## config.mk

```make
export PLATFORM = ihp-sg13g2
export DESIGN_NAME = alu_muldiv_flat
export DESIGN_NICKNAME = d
export VERILOG_FILES = /design/src/rtl/muldiv_pkg.sv /design/src/rtl/alu_muldiv_if.sv /design/src/rtl/alu_div_core.sv /design/src/rtl/alu_muldiv.sv /design/src/flat_wrapper.sv
export SDC_FILE = /design/constraint.sdc
export NUM_CORES = 1
export LEC_CHECK = 0
export ABC_AREA = 1
export BUFFER_PORTS_ARGS = -buffer_cell sg13g2_buf_2
export CAP_MARGIN = 0
export CORE_MARGIN = 35
export CORE_UTILIZATION = 60
export DETAILED_ROUTE_END_ITERATION = 16
export PLACE_DENSITY = 0.82
export SYNTH_ARGS = -nofsm -noshare
export SYNTH_HDL_FRONTEND = slang
export SYNTH_SLANG_ARGS = --single-unit
```

## constraint.sdc

```tcl
create_clock -name clk -period 7.2 [get_ports clk]
set_clock_uncertainty 0.1 [all_clocks]
set_input_delay 0 -clock clk [delete_from_list [all_inputs] [get_ports clk]]
set_output_delay 0 -clock clk [all_outputs]
set_load 0.02 [all_outputs]
```

## src/rtl/muldiv_pkg.sv

```systemverilog
// -----------------------------------------------------------------------------
// muldiv_pkg
// Shared types and constants for the RV32M multiply/divide unit.
//   XLEN           operand/result width (only 32 is supported)
//   muldiv_op_t    Funct3 operation encoding
//   muldiv_state_t sequencer states
//   abs_if()       two's-complement magnitude of a value treated as signed or not
//   op_a_signed()  whether operand A of an op is interpreted as signed
//   op_b_signed()  whether operand B of an op is interpreted as signed
// -----------------------------------------------------------------------------
package muldiv_pkg;

    localparam int XLEN = 32;
    localparam int ITER_COUNT = 32;
    localparam logic [XLEN-1:0] DIV0_QUOT = 32'hFFFF_FFFF;
    localparam logic [XLEN-1:0] INT_MIN   = 32'h8000_0000;

    typedef enum logic [2:0] {
        OP_MUL    = 3'b000,
        OP_MULH   = 3'b001,
        OP_MULHSU = 3'b010,
        OP_MULHU  = 3'b011,
        OP_DIV    = 3'b100,
        OP_DIVU   = 3'b101,
        OP_REM    = 3'b110,
        OP_REMU   = 3'b111
    } muldiv_op_t;

    typedef enum logic [1:0] {
        S_IDLE = 2'd0,
        S_CALC = 2'd1,
        S_FIX  = 2'd2,
        S_DONE = 2'd3
    } muldiv_state_t;

    function automatic logic [XLEN-1:0] abs_if(input logic [XLEN-1:0] v, input logic sgn);
        return (sgn && v[XLEN-1]) ? (~v + 1'b1) : v;
    endfunction

    // Divide ops: bit 0 clear means signed. Multiply: MULHU is the only
    // op with an unsigned A.
    function automatic logic op_a_signed(input muldiv_op_t op);
        logic [2:0] o;
        o = op;
        return o[2] ? ~o[0] : (op != OP_MULHU);
    endfunction

    // Multiply: only MUL and MULH treat B as signed.
    function automatic logic op_b_signed(input muldiv_op_t op);
        logic [2:0] o;
        o = op;
        return o[2] ? ~o[0] : (op == OP_MUL || op == OP_MULH);
    endfunction

endpackage

```

## src/rtl/alu_muldiv_if.sv

```systemverilog
// -----------------------------------------------------------------------------
// alu_muldiv_if
// Request/response bundle of the multiply/divide unit.
//   SrcA, SrcB, Funct3, Start   request from the core (master drives)
//   Busy, Done, Result, Illegal response from the unit (slave drives)
// -----------------------------------------------------------------------------
interface alu_muldiv_if;
    import muldiv_pkg::*;

    logic [XLEN-1:0] SrcA;
    logic [XLEN-1:0] SrcB;
    logic [2:0]      Funct3;
    logic            Start;
    logic            Busy;
    logic            Done;
    logic [XLEN-1:0] Result;
    logic            Illegal;

    modport master (
        output SrcA, SrcB, Funct3, Start,
        input  Busy, Done, Result, Illegal
    );

    modport slave (
        input  SrcA, SrcB, Funct3, Start,
        output Busy, Done, Result, Illegal
    );

endinterface

```

## src/rtl/alu_div_core.sv

```systemverilog
// -----------------------------------------------------------------------------
// alu_div_core
// Restoring divider on operand magnitudes, one quotient bit per step.
//   clk, rst_n          clock, asynchronous active-low reset
//   load                capture dividend/divisor (raw) and signedness
//   step                perform one restoring iteration
//   is_signed           operands are two's-complement signed
//   dividend, divisor   raw operands, sampled on load
//   quot, rem           unsigned quotient/remainder magnitudes
//   div_zero, div_ovf   captured boundary flags (divide by zero, INT_MIN/-1)
// -----------------------------------------------------------------------------
module alu_div_core
    import muldiv_pkg::*;
(
    input  logic            clk,
    input  logic            rst_n,
    input  logic            load,
    input  logic            step,
    input  logic            is_signed,
    input  logic [XLEN-1:0] dividend,
    input  logic [XLEN-1:0] divisor,
    output logic [XLEN-1:0] quot,
    output logic [XLEN-1:0] rem,
    output logic            div_zero,
    output logic            div_ovf
);

    // quot_q starts holding the dividend magnitude; its MSB shifts into the
    // partial remainder each step while quotient bits shift in at the LSB.
    logic [XLEN-1:0] quot_q, quot_d, rem_q, rem_d, dvsr_q, dvsr_d;
    logic            zero_q, zero_d, ovf_q, ovf_d;
    logic [XLEN:0]   shifted;
    logic [XLEN-1:0] sub;
    logic            ge;

    always_comb begin
        quot_d  = quot_q;
        rem_d   = rem_q;
        dvsr_d  = dvsr_q;
        zero_d  = zero_q;
        ovf_d   = ovf_q;
        shifted = {rem_q, quot_q[XLEN-1]};
        ge      = shifted >= {1'b0, dvsr_q};
        // When ge holds the true difference is below the divisor, so 32 bits suffice.
        sub     = shifted[XLEN-1:0] - dvsr_q;
        if (load) begin
            quot_d = abs_if(dividend, is_signed);
            rem_d  = '0;
            dvsr_d = abs_if(divisor, is_signed);
            zero_d = (divisor == '0);
            ovf_d  = is_signed && (dividend == INT_MIN) && (divisor == '1);
        end else if (step) begin
            quot_d = {quot_q[XLEN-2:0], ge};
            rem_d  = ge ? sub : shifted[XLEN-1:0];
        end
    end

    always_ff @(posedge clk or negedge rst_n) begin
        if (!rst_n) begin
            quot_q <= '0;
            rem_q  <= '0;
            dvsr_q <= '0;
            zero_q <= 1'b0;
            ovf_q  <= 1'b0;
        end else begin
            quot_q <= quot_d;
            rem_q  <= rem_d;
            dvsr_q <= dvsr_d;
            zero_q <= zero_d;
            ovf_q  <= ovf_d;
        end
    end

    assign quot     = quot_q;
    assign rem      = rem_q;
    assign div_zero = zero_q;
    assign div_ovf  = ovf_q;

endmodule

```

## src/rtl/alu_muldiv.sv

```systemverilog
// -----------------------------------------------------------------------------
// alu_muldiv
// Iterative RV32M multiply/divide unit with a fixed 34-cycle latency
// (32 CALC iterations, 1 FIX cycle, result presented in DONE).
//   clk     rising-edge clock
//   rst_n   asynchronous active-low reset
//   bus     alu_muldiv_if.slave: SrcA/SrcB/Funct3/Start in,
//           Busy/Done/Result/Illegal out
// Build option MULDIV_DIV_EN: when defined the divider (alu_div_core) is
// present and Illegal is tied low; when undefined, divide opcodes complete
// in one cycle with Done=Illegal=1 and Result=0.
// -----------------------------------------------------------------------------
module alu_muldiv
    import muldiv_pkg::*;
(
    input  logic         clk,
    input  logic         rst_n,
    alu_muldiv_if.slave  bus
);

    localparam logic [4:0] LAST_ITER = 5'(ITER_COUNT - 1);

    muldiv_state_t     state_q, state_d;
    logic [4:0]        cnt_q, cnt_d;
    muldiv_op_t        op_q, op_d;
    logic [XLEN-1:0]   a_q, a_d, b_q, b_d;
    logic [XLEN-1:0]   mcand_q, mcand_d;
    logic [2*XLEN-1:0] prod_q, prod_d;
    logic [XLEN-1:0]   result_q, result_d;

    muldiv_op_t        in_op;
    logic [XLEN:0]     add_sum;
    logic              a_neg, b_neg;
    logic [2*XLEN-1:0] prod_fix;
    logic [XLEN-1:0]   fix_res;

    assign in_op = muldiv_op_t'(bus.Funct3);
    assign a_neg = op_a_signed(op_q) & a_q[XLEN-1];
    assign b_neg = op_b_signed(op_q) & b_q[XLEN-1];

`ifdef MULDIV_DIV_EN
    logic [XLEN-1:0] div_quot, div_rem;
    logic            div_zero, div_ovf;

    alu_div_core u_div (
        .clk       (clk),
        .rst_n     (rst_n),
        .load      (bus.Start && (state_q == S_IDLE || state_q == S_DONE)),
        .step      (state_q == S_CALC),
        .is_signed (~bus.Funct3[0]),
        .dividend  (bus.SrcA),
        .divisor   (bus.SrcB),
        .quot      (div_quot),
        .rem       (div_rem),
        .div_zero  (div_zero),
        .div_ovf   (div_ovf)
    );
`else
    logic illegal_q, illegal_d;
`endif

    // Sign fix-up and result selection, consumed in FIX.
    always_comb begin
        prod_fix = (a_neg ^ b_neg) ? (~prod_q + 1'b1) : prod_q;
        fix_res  = (op_q == OP_MUL) ? prod_fix[XLEN-1:0] : prod_fix[2*XLEN-1:XLEN];
`ifdef MULDIV_DIV_EN
        if (op_q == OP_DIV || op_q == OP_DIVU) begin
            if (div_zero)     fix_res = DIV0_QUOT;
            else if (div_ovf) fix_res = INT_MIN;
            else              fix_res = (a_neg ^ b_neg) ? (~div_quot + 1'b1) : div_quot;
        end else if (op_q == OP_REM || op_q == OP_REMU) begin
            if (div_zero)     fix_res = a_q;
            else if (div_ovf) fix_res = '0;
            else              fix_res = a_neg ? (~div_rem + 1'b1) : div_rem;
        end
`endif
    end

    always_comb begin
        state_d  = state_q;
        cnt_d    = cnt_q;
        op_d     = op_q;
        a_d      = a_q;
        b_d      = b_q;
        mcand_d  = mcand_q;
        prod_d   = prod_q;
        result_d = result_q;
`ifndef MULDIV_DIV_EN
        illegal_d = illegal_q;
`endif
        // Shift-add: add the multiplicand into the upper half when the
        // multiplier LSB (held in the low half) is set, then shift right.
        add_sum = {1'b0, prod_q[2*XLEN-1:XLEN]} + {1'b0, (prod_q[0] ? mcand_q : '0)};
        case (state_q)
            S_IDLE, S_DONE: begin
                if (bus.Start) begin
                    op_d    = in_op;
                    a_d     = bus.SrcA;
                    b_d     = bus.SrcB;
                    cnt_d   = '0;
                    mcand_d = abs_if(bus.SrcA, op_a_signed(in_op));
                    prod_d  = {{XLEN{1'b0}}, abs_if(bus.SrcB, op_b_signed(in_op))};
                    state_d = S_CALC;
`ifndef MULDIV_DIV_EN
                    illegal_d = 1'b0;
                    if (bus.Funct3[2]) begin
                        illegal_d = 1'b1;
                        result_d  = '0;
                        state_d   = S_DONE;
                    end
`endif
                end else if (state_q == S_DONE) begin
                    state_d = S_IDLE;
                end
            end
            S_CALC: begin
                prod_d = {add_sum, prod_q[XLEN-1:1]};
                cnt_d  = cnt_q + 1'b1;
                if (cnt_q == LAST_ITER) state_d = S_FIX;
            end
            S_FIX: begin
                result_d = fix_res;
                state_d  = S_DONE;
            end
            default: state_d = S_IDLE;
        endcase
    end

    always_ff @(posedge clk or negedge rst_n) begin
        if (!rst_n) begin
            state_q  <= S_IDLE;
            cnt_q    <= '0;
            op_q     <= OP_MUL;
            a_q      <= '0;
            b_q      <= '0;
            mcand_q  <= '0;
            prod_q   <= '0;
            result_q <= '0;
`ifndef MULDIV_DIV_EN
            illegal_q <= 1'b0;
`endif
        end else begin
            state_q  <= state_d;
            cnt_q    <= cnt_d;
            op_q     <= op_d;
            a_q      <= a_d;
            b_q      <= b_d;
            mcand_q  <= mcand_d;
            prod_q   <= prod_d;
            result_q <= result_d;
`ifndef MULDIV_DIV_EN
            illegal_q <= illegal_d;
`endif
        end
    end

    assign bus.Busy   = (state_q == S_CALC) || (state_q == S_FIX);
    assign bus.Done   = (state_q == S_DONE);
    assign bus.Result = result_q;
`ifdef MULDIV_DIV_EN
    assign bus.Illegal = 1'b0;
`else
    assign bus.Illegal = (state_q == S_DONE) && illegal_q;
`endif

endmodule

```

## src/flat_wrapper.sv

```systemverilog
// flat-port wrapper written by rule: the top's interface ports become plain ports
module alu_muldiv_flat import muldiv_pkg::*;
  (clk, rst_n, bus_SrcA, bus_SrcB, bus_Funct3, bus_Start, bus_Busy, bus_Done, bus_Result, bus_Illegal);
  alu_muldiv_if bus_i ();
  input  logic clk;
  input  logic rst_n;
  input wire logic [$bits(bus_i.SrcA)-1:0] bus_SrcA;
  input wire logic [$bits(bus_i.SrcB)-1:0] bus_SrcB;
  input wire logic [$bits(bus_i.Funct3)-1:0] bus_Funct3;
  input wire logic [$bits(bus_i.Start)-1:0] bus_Start;
  output wire logic [$bits(bus_i.Busy)-1:0] bus_Busy;
  output wire logic [$bits(bus_i.Done)-1:0] bus_Done;
  output wire logic [$bits(bus_i.Result)-1:0] bus_Result;
  output wire logic [$bits(bus_i.Illegal)-1:0] bus_Illegal;
  assign bus_i.SrcA = bus_SrcA;
  assign bus_i.SrcB = bus_SrcB;
  assign bus_i.Funct3 = bus_Funct3;
  assign bus_i.Start = bus_Start;
  assign bus_Busy = bus_i.Busy;
  assign bus_Done = bus_i.Done;
  assign bus_Result = bus_i.Result;
  assign bus_Illegal = bus_i.Illegal;
  alu_muldiv u_core (.clk(clk), .rst_n(rst_n), .bus(bus_i));
endmodule
```

==> results of run 1 <==
[state kept, by name, indices dropped and copies added (netlist names)]
register and flops:
u_core.cnt_q 5, u_core.state_q 2, u_core.mcand_q 32, u_core.a_q 1, u_core.op_q 3, u_core.bus.Result 32, u_core.prod_q 64, u_core.b_q 1
[final cells by class]
| type | count | area (um^2) |
|---|---|---|
| multi-input cells | 1045 | 9590 |
| repair buffers | 313 | 3410 |
| fillers | 1271 | 7000 |
| inverters | 191 | 1050 |
| flip-flops and latches | 140 | 6860 |
| clock inverters | 12 | 65.3 |
| clock buffers | 49 | 1500 |
[critical path, delay by kind of cell]
| kind | cells | cell delay [ns] |
|---|---|---|
| AND/OR/NAND/NOR | 17 | 2.42 |
| buffers and inverters | 7 | 1.11 |
| AO/OA/AOI/OAI | 2 | 0.17 |
| XOR/XNOR | 1 | 0.16 |
[cell usage after synthesis (22+ instances only)]
library cell	instances	area (um^2)
dfrbpq_1	140	6860
nand3b_1	31	394
nand3_1	59	535
buf_1	64	464
nor3_1	23	209
nand2b_1	22	200
o21ai_1	245	2220
xnor2_1	55	798
a21oi_1	167	1520
nand2_1	197	1430
nor2_1	159	1150
inv_1	186	1010
[logic make-up after synthesis]
logic type	after synthesis	synth area share (%)
XOR/XNOR	76	6.11
AND/OR/NAND/NOR	545	25.4
flip-flops	140	38.0
buffers and inverters	260	8.92
AO/OA/AOI/OAI	424	21.6
[worst paths after layout]
kind	end	slack (ns)	cells after the start
max in group asynchronous	u_core.mcand_q[2]	5.62	7
min in group asynchronous	u_core.bus.Result[23]	0.12	2
max	u_core.mcand_q[29]	3.47	27
max reg2reg	u_core.bus.Result[28]	3.87	24
min	u_core.cnt_q[3]	0.07	3
min reg2reg	u_core.prod_q[47]	0.19	2
[timing repair]
| item | 4_1_cts | 5_1_grt |
|---|---|---|
| gates resized for setup | 0 | 0 |
| endpoints found under the hold margin | 81 | 0 |
| hold buffers | 105 | 0 |
| setup buffers | 0 | 0 |
[power by group through the flow]
stage          Clock [W]  Combinational [W]  Sequential (W)
2_1_floorplan          0            0.00152         0.00170
3_3_place_gp           0            0.00199         0.00174
3_5_place_dp           0            0.00204         0.00175
4_1_cts         0.000955            0.00212         0.00175
5_1_grt         0.000994            0.00242         0.00178
6_report        0.000952            0.00219         0.00175
[placed cells by master (no fill, tap or decap), types with 7 or more instances in the layout]
cell type and instances:
o21ai_1 245, inv_1 198, nand2_1 197, a21oi_1 167, nor2_1 159, dfrbpq_1 140, dlygate4sd3_1 105, buf_2 104
buf_1 104, nand3_1 59, xnor2_1 55, buf_8 33, nand3b_1 31, nor3_1 23, nand2b_1 22, xor2_1 21
buf_16 16, and3_1 11, a21o_1 10, nor2b_1 9, nand2_2 7
[layer usage]
layer / global-route usage (%) / up-vias
Metal4: 0.622 / 8
Metal2: 25.4 / 5146
Metal1: - / 5442
Metal5: 0 / -
Metal3: 15.2 / 484
[metrics by stage]
step           worst slack, ns  hold WS [ns]
6_report                  3.47        0.0696
5_1_grt                   3.17        0.0501
4_1_cts                   3.75        0.0553
3_5_place_dp              4.06        0.0765
3_3_place_gp              4.19        0.0747
2_1_floorplan             4.39       -0.0223
==> summary.md, run 1 <==
| Metric | Value |
|---|---|
| Core Box Area | `between 20000 and 30000 um^2` |
| Maxcap violations | `0` |
| Worst IR drop on VDD | `just over 9000 uV` |
| Most used DFF post-synth | `dfrbpq_1` |
| Tcrit/Tclk final | `between 50% and 60%` |
| Cell Area, Placed | `~19000 um^2` |
| Ant. Diodes | `0` |
| Largest net degree at the start of global routing | `17` |
| Flop pwr share | `a little over a third` |
| CTS Sinks | `140` |
| Synth unique cells | `32` |
| Wire per inst | `roughly 26 um` |
| Hold WC Path Type | `in -> reg` |
| Sequential area share after synthesis | `between 30% and 40%` |
| Reg2reg start | `u_core.prod_q[0]` |
| Final setup TNS | `0 ns` |
| Crit Path Max Fanout | `3` |
| First-pass GRT wire length | `70000 um` |
| Clock Power Share | `19.5%` |
| Max-fanout violation count | `1` |
| WL Metal4 | `approximately 3300 um` |
| CP startpoint kind | `input pin` |
| Nets | `about 1800` |
| Slew headroom | `a little under 80%` |
| Remaining antenna violation count | `0` |
| CTS tree | `done` |
| Drt drc | `0` |
| #FFs+latches synth | `between 100 and 150` |
| # IOs | `roughly 110` |
| Final hold vios | `0` |
| H-tree depth | `5` |
| Required @ worst endpoint | `7.34 ns` |
| Die width | `approximately 240 um` |
| Clk Latency, worst-skew pair | `0.37 ns` |
| Die height | `243 um` |
| Clock Path Buffers | `3` |
| Setup Viol. Count Final | `0` |
| Initial antenna violation count | `0` |
| Post-route cell area | `22500 um^2` |
| Final HPWL DP | `approximately 33000 um` |
| WL Metal2 | `22500 um` |
| Starting DRT DRC Count | `~630` |
| Total Wirelength | `roughly 45000 um` |
| Finished Layout Cells | `between 1500 and 2000` |
| Switching Fraction | `approximately two fifths` |
| Logic pwr share | `between 40% and 50%` |
| Syn nets | `~1500` |
| Post-Place Cells | `about 1600` |
| RSZ-0062 raised after global routing | `no` |
| Outcome | `complete, but fails checks` |
| Cell Pwr Density | `approximately 220 nW/um^2` |
| Fmax | `between 200 and 300 MHz` |
| Via count | `around 11000` |
| Sw Pwr | `between 0.0015 and 0.002 W` |
| Synth warnings | `1` |
| Via density | `6.33` |
| P&R area growth vs syn | `24.5%` |
| Slew Limit Fails | `0` |
| Critical path class | `in -> reg` |
| Total power | `0.00489 W` |
| DRT Pass-1 Iters | `5` |
| P_leak | `just over 600 nW` |
| Tightest Pin Transition | `0.543 ns` |
| Slowest-stage cell, CP | `dlygate4sd3_1` |
| Max incr delay on CP | `between 0.4 and 0.5 ns` |
| Share of cells above drive strength 1 | `approximately a tenth` |
| Syn Area/Cell | `12.5 um^2` |
| Cell internal pwr | `roughly 0.0030 W` |
| Final core utilization | `roughly 76%` |
| Worst Hold Launch | `bus_Start` |
| Max Used Layer | `Metal5` |
| Crit path DAT | `roughly 3.9 ns` |
| Die area | `about 60000 um^2` |
| Failing checks | `max-fanout violations` |
| Wire length on Metal3 | `a little under 20000 um` |
| Crit. End Element | `flip-flop` |
| Crit path time final | `3.73 ns` |
| Gr usage total | `between 10% and 20%` |
| Starting density of the core | `~61%` |
| Number of tap instances | `0` |
| PortBufs | `around 100` |
| Mapped Cells | `1445` |
| Clock slew at reported path FFs | `0.02 ns` |
| Crit path from | `bus_SrcA[1]` |
| Core Rows | `45` |
| Routability congestion estimate | `0.531` |
| Vias in the first global route | `10550` |
| Cell area after synthesis | `around 18000 um^2` |
| GRT overflow | `0` |
| Most frequent CP cell | `nand3b_1` |
| Total CTS buffers | `49` |
| Root Buffer | `buf_8` |
Note: power is estimated with default switching activity, not from simulation.
==> inputs of run 2 (changes only) <==
--- a/config.mk
+++ b/config.mk
@@ -9,9 +9,9 @@
 export BUFFER_PORTS_ARGS = -buffer_cell sg13g2_buf_2
 export CAP_MARGIN = 0
 export CORE_MARGIN = 35
-export CORE_UTILIZATION = 60
+export CORE_UTILIZATION = 55
 export DETAILED_ROUTE_END_ITERATION = 16
-export PLACE_DENSITY = 0.82
+export PLACE_DENSITY = 0.79
 export SYNTH_ARGS = -nofsm -noshare
 export SYNTH_HDL_FRONTEND = slang
 export SYNTH_SLANG_ARGS = --single-unit
==> constraint.sdc (replaced) <==
create_clock -name clk -period 3.3 [get_ports clk]
set_clock_uncertainty 0.1 [all_clocks]
set_input_delay 0 -clock clk [delete_from_list [all_inputs] [get_ports clk]]
set_output_delay 0 -clock clk [all_outputs]
set_load 0.02 [all_outputs]
==> run 2 against run 1 <==
Against the previous run:
- the run ends with max-fanout violations, negative setup slack unresolved
- wire length up 1.4%
- non-clock buffer count up 76
- combinational power up 130%
- die area up 6.4%
- cell count up 4.3%
- critical path depth down 1
- global-route usage down 1.1 points
- clock-buffer cell count unchanged
- critical endpoint is now u_core.mcand_q[28]
- largest power group unchanged
- highest routed layer is now Metal4
==> summary.md, run 2 (synthesis results as in run 1) <==
| Metric | Value |
|---|---|
| Crit Path Max Fanout | `3 (unchanged)` |
| DRT Pass-1 Iters | `5 (unchanged)` |
| Clock Path Buffers | `3 (unchanged)` |
| Share of cells above drive strength 1 | `12.6% (+2.0 points)` |
| Largest net degree at the start of global routing | `17 (unchanged)` |
| Commonest non-fill, non-tap cell in the layout | `o21ai_1` |
| Outcome | `complete, but fails checks` |
| Nets | `1886 (+4.2%)` |
| Cell depth of the worst min-delay path | `3 (unchanged)` |
| RSZ-0062 raised after global routing | `yes` |
| Crit. End Element | `flip-flop` |
| Failing checks | `max-fanout violations, negative setup slack` |
| Starting DRT DRC Count | `708 (+12%)` |
| Die height | `251 um (+3.2%)` |
| Final core utilization | `72.2% (-4.1 points)` |
| Required @ worst endpoint | `3.46 ns (-3.88 ns)` |
| CTS tree | `done` |
| Flip-flop and latch area | `6860 um^2 (about the same)` |
| Slew Limit Fails | `0 (unchanged)` |
| Via density | `6.18 (-2.5%)` |
| Final WS setup | `-0.106 ns (-3.58 ns)` |
| Final HPWL DP | `32400 um (-0.40%)` |
| Drt drc | `0 (unchanged)` |
| Total CTS buffers | `49 (unchanged)` |
| Starting density of the core | `56.2% (-5.1 points)` |
| Hold WC Path Type | `in -> reg` |
| Filler cells | `1472 (+16%)` |
| Worst Hold Launch | `bus_Start` |
| PortBufs | `104 (unchanged)` |
| Slowest-stage cell, CP | `dlygate4sd3_1` |
| Most frequent CP cell | `nand3b_1` |
| Sw Pwr | `0.00418 W (+120%)` |
| Max incr delay on CP | `0.39 ns (-0.03 ns)` |
| Hold Path End | `u_core.cnt_q[3]` |
| CTS Sinks | `140 (unchanged)` |
| Post-Place Cells | `1588 (+0.25%)` |
| Root Buffer | `buf_8` |
| Ant. Diodes | `0 (unchanged)` |
| Worst Reg-to-Reg Cells | `33 (+38%)` |
| Clk Latency, worst-skew pair | `0.38 ns (about the same)` |
| Tightest Pin Transition | `0.431 ns (-0.112 ns)` |
| Fmax | `~290 MHz` |
| Final hold vios | `0 (unchanged)` |
| Remaining antenna violation count | `0 (unchanged)` |
| Vias in the first global route | `10389 (-1.5%)` |
| Cell Pwr Density | `467 nW/um^2 (+110%)` |
| First-pass GRT wire length | `66400 um (-5.1%)` |
| Slew headroom | `82.8% (+4.5 points)` |
| R2r setup slk | `-0.07 ns (-3.94 ns)` |
| Gr usage total | `8.96% (-1.1 points)` |
| Commonest cells after routing, fill and taps aside | `o21ai_1, inv_1, nand2_1` |
| Max-fanout violation count | `1 (unchanged)` |
| Setup Viol. Count Final | `5 (+5)` |
| Total Wirelength | `45700 um (+1.4%)` |
| Reg2reg start | `u_core.prod_q[0]` |
| Die width | `251 um (+3.2%)` |
| Cell internal pwr | `0.00665 W (+120%)` |
| Worst IR drop on VDD | `7400 uV (-19%)` |
| Core Rows | `47 (+4.4%)` |
| Clock Power Share | `19.2% (-0.3 points)` |
| P_leak | `738 nW (+20%)` |
| Number of tap instances | `0 (unchanged)` |
| Top reg by flops | `u_core.prod_q` |
| Finished Layout Cells | `1826 (+4.3%)` |
| Die area | `63100 um^2 (+6.4%)` |
| H-tree depth | `5 (unchanged)` |
| Tcrit/Tclk final | `103%` |
| Core Box Area | `32100 um^2 (+9.1%)` |
| Maxcap violations | `0 (unchanged)` |
| Clock slew at reported path FFs | `0.03 ns (about the same)` |
| Critical path class | `in -> reg` |
| Switching Fraction | `38.6% (+0.19 points)` |
| CP startpoint kind | `input pin` |
| Initial antenna violation count | `0 (unchanged)` |
| Flop pwr share | `35.1% (-0.7 points)` |
| Crit path time final | `between 3 and 4 ns` |
| R2r endpoint | `u_core.bus.Result[23]` |
| Routability congestion estimate | `0.540 (+1.7%)` |
| Crit path DAT | `3.57 ns (-0.30 ns)` |
| Via count | `11277 (+1.8%)` |
| Area of the multi-input gates | `9730 um^2 (+1.5%)` |
| GRT overflow | `0 (unchanged)` |
| Max reg flops | `64 (unchanged)` |
| Logic pwr share | `45.6% (+0.9 points)` |
| # IOs | `105 (unchanged)` |
| Wire per inst | `25.0 um (-2.9%)` |
| P&R area growth vs syn | `28.5%` |
## run 2: changes by cell type in the layout (fill, tap and decap cells not counted), moves of 3 or more
cell and delta:
nand2_2 +12, nor2_1 -16, nor3_1 -3, nor2_2 +16, nand2_1 -12, inv_1 -6, nor3_2 +3, inv_2 +6
buf_1 +73
## run 2: worst max path at each step
stage	cells after the start	endpoint	from
2_1_floorplan	24	u_core.bus.Result[24]	u_core.prod_q[0]
3_3_place_gp	23	u_core.bus.Result[24]	u_core.prod_q[1]
3_5_place_dp	23	u_core.bus.Result[24]	u_core.prod_q[1]
4_1_cts	38	u_core.prod_q[28]	bus_SrcB[1]
5_1_grt	26	u_core.mcand_q[28]	bus_SrcA[1]
6_report	26	u_core.mcand_q[28]	bus_SrcA[1]
## run 2: what timing repair did
item / CTS / global route
setup endpoints to repair: 0 / 37
hold buffers: 108 / 0
setup buffers: 0 / 73
endpoints found under the hold margin: 90 / 0
resized for setup: 0 / 46
## run 2: layout make-up
class | instances | area share [%]
clock buffers | 49 | 6.48
clock inverters | 12 | 0.282
inverters | 191 | 4.57
multi-input cells | 1045 | 41.9
flip-flops and latches | 140 | 29.6
repair buffers | 389 | 17.2
## run 2: metrics by stage
| stage | total power (W) | hold slack, ns | setup WS (ns) | instance area, um^2 | TNS [ns] |
|---|---|---|---|---|---|
| after global routing | 0.0115 | 0.0365 | -0.278 | 23200 | -3.71 |
| after CTS | 0.0106 | 0.0392 | 0.0191 | 22600 | 0 |
| final | 0.0108 | 0.0579 | -0.106 | 23200 | -0.197 |
| after global placement | 0.00817 | 0.0560 | 0.265 | 19200 | 0 |
| after detailed placement | 0.00829 | 0.0693 | 0.142 | 19200 | 0 |
| after floorplan | 0.00704 | -0.0223 | 0.492 | 18100 | 0 |
## run 2: power by group through the flow
| stage | combinational [W] | sequential (W) | clock [W] |
|---|---|---|---|
| after floorplan | 0.00332 | 0.00372 | 0 |
| after global placement | 0.00439 | 0.00379 | 0 |
| after detailed placement | 0.00449 | 0.00380 | 0 |
| after CTS | 0.00468 | 0.00379 | 0.00208 |
| after global routing | 0.00544 | 0.00387 | 0.00218 |
| final | 0.00494 | 0.00380 | 0.00208 |
## run 2: routing by layer
layer / track usage (%) / share of wire (%) / wire (um)
Metal2: 22.4 / 50 / 22700
Metal3: 13.9 / 42 / 19300
Metal4: 0.371 / 8.0 / 3650
Metal5: 0 / 0 / 0
## run 2: worst max-delay path, delay by kind of cell
kind	cells	cell delay, ns
buffers and inverters	7	1.05
AO/OA/AOI/OAI	2	0.23
AND/OR/NAND/NOR	16	2.12
XOR/XNOR	1	0.15
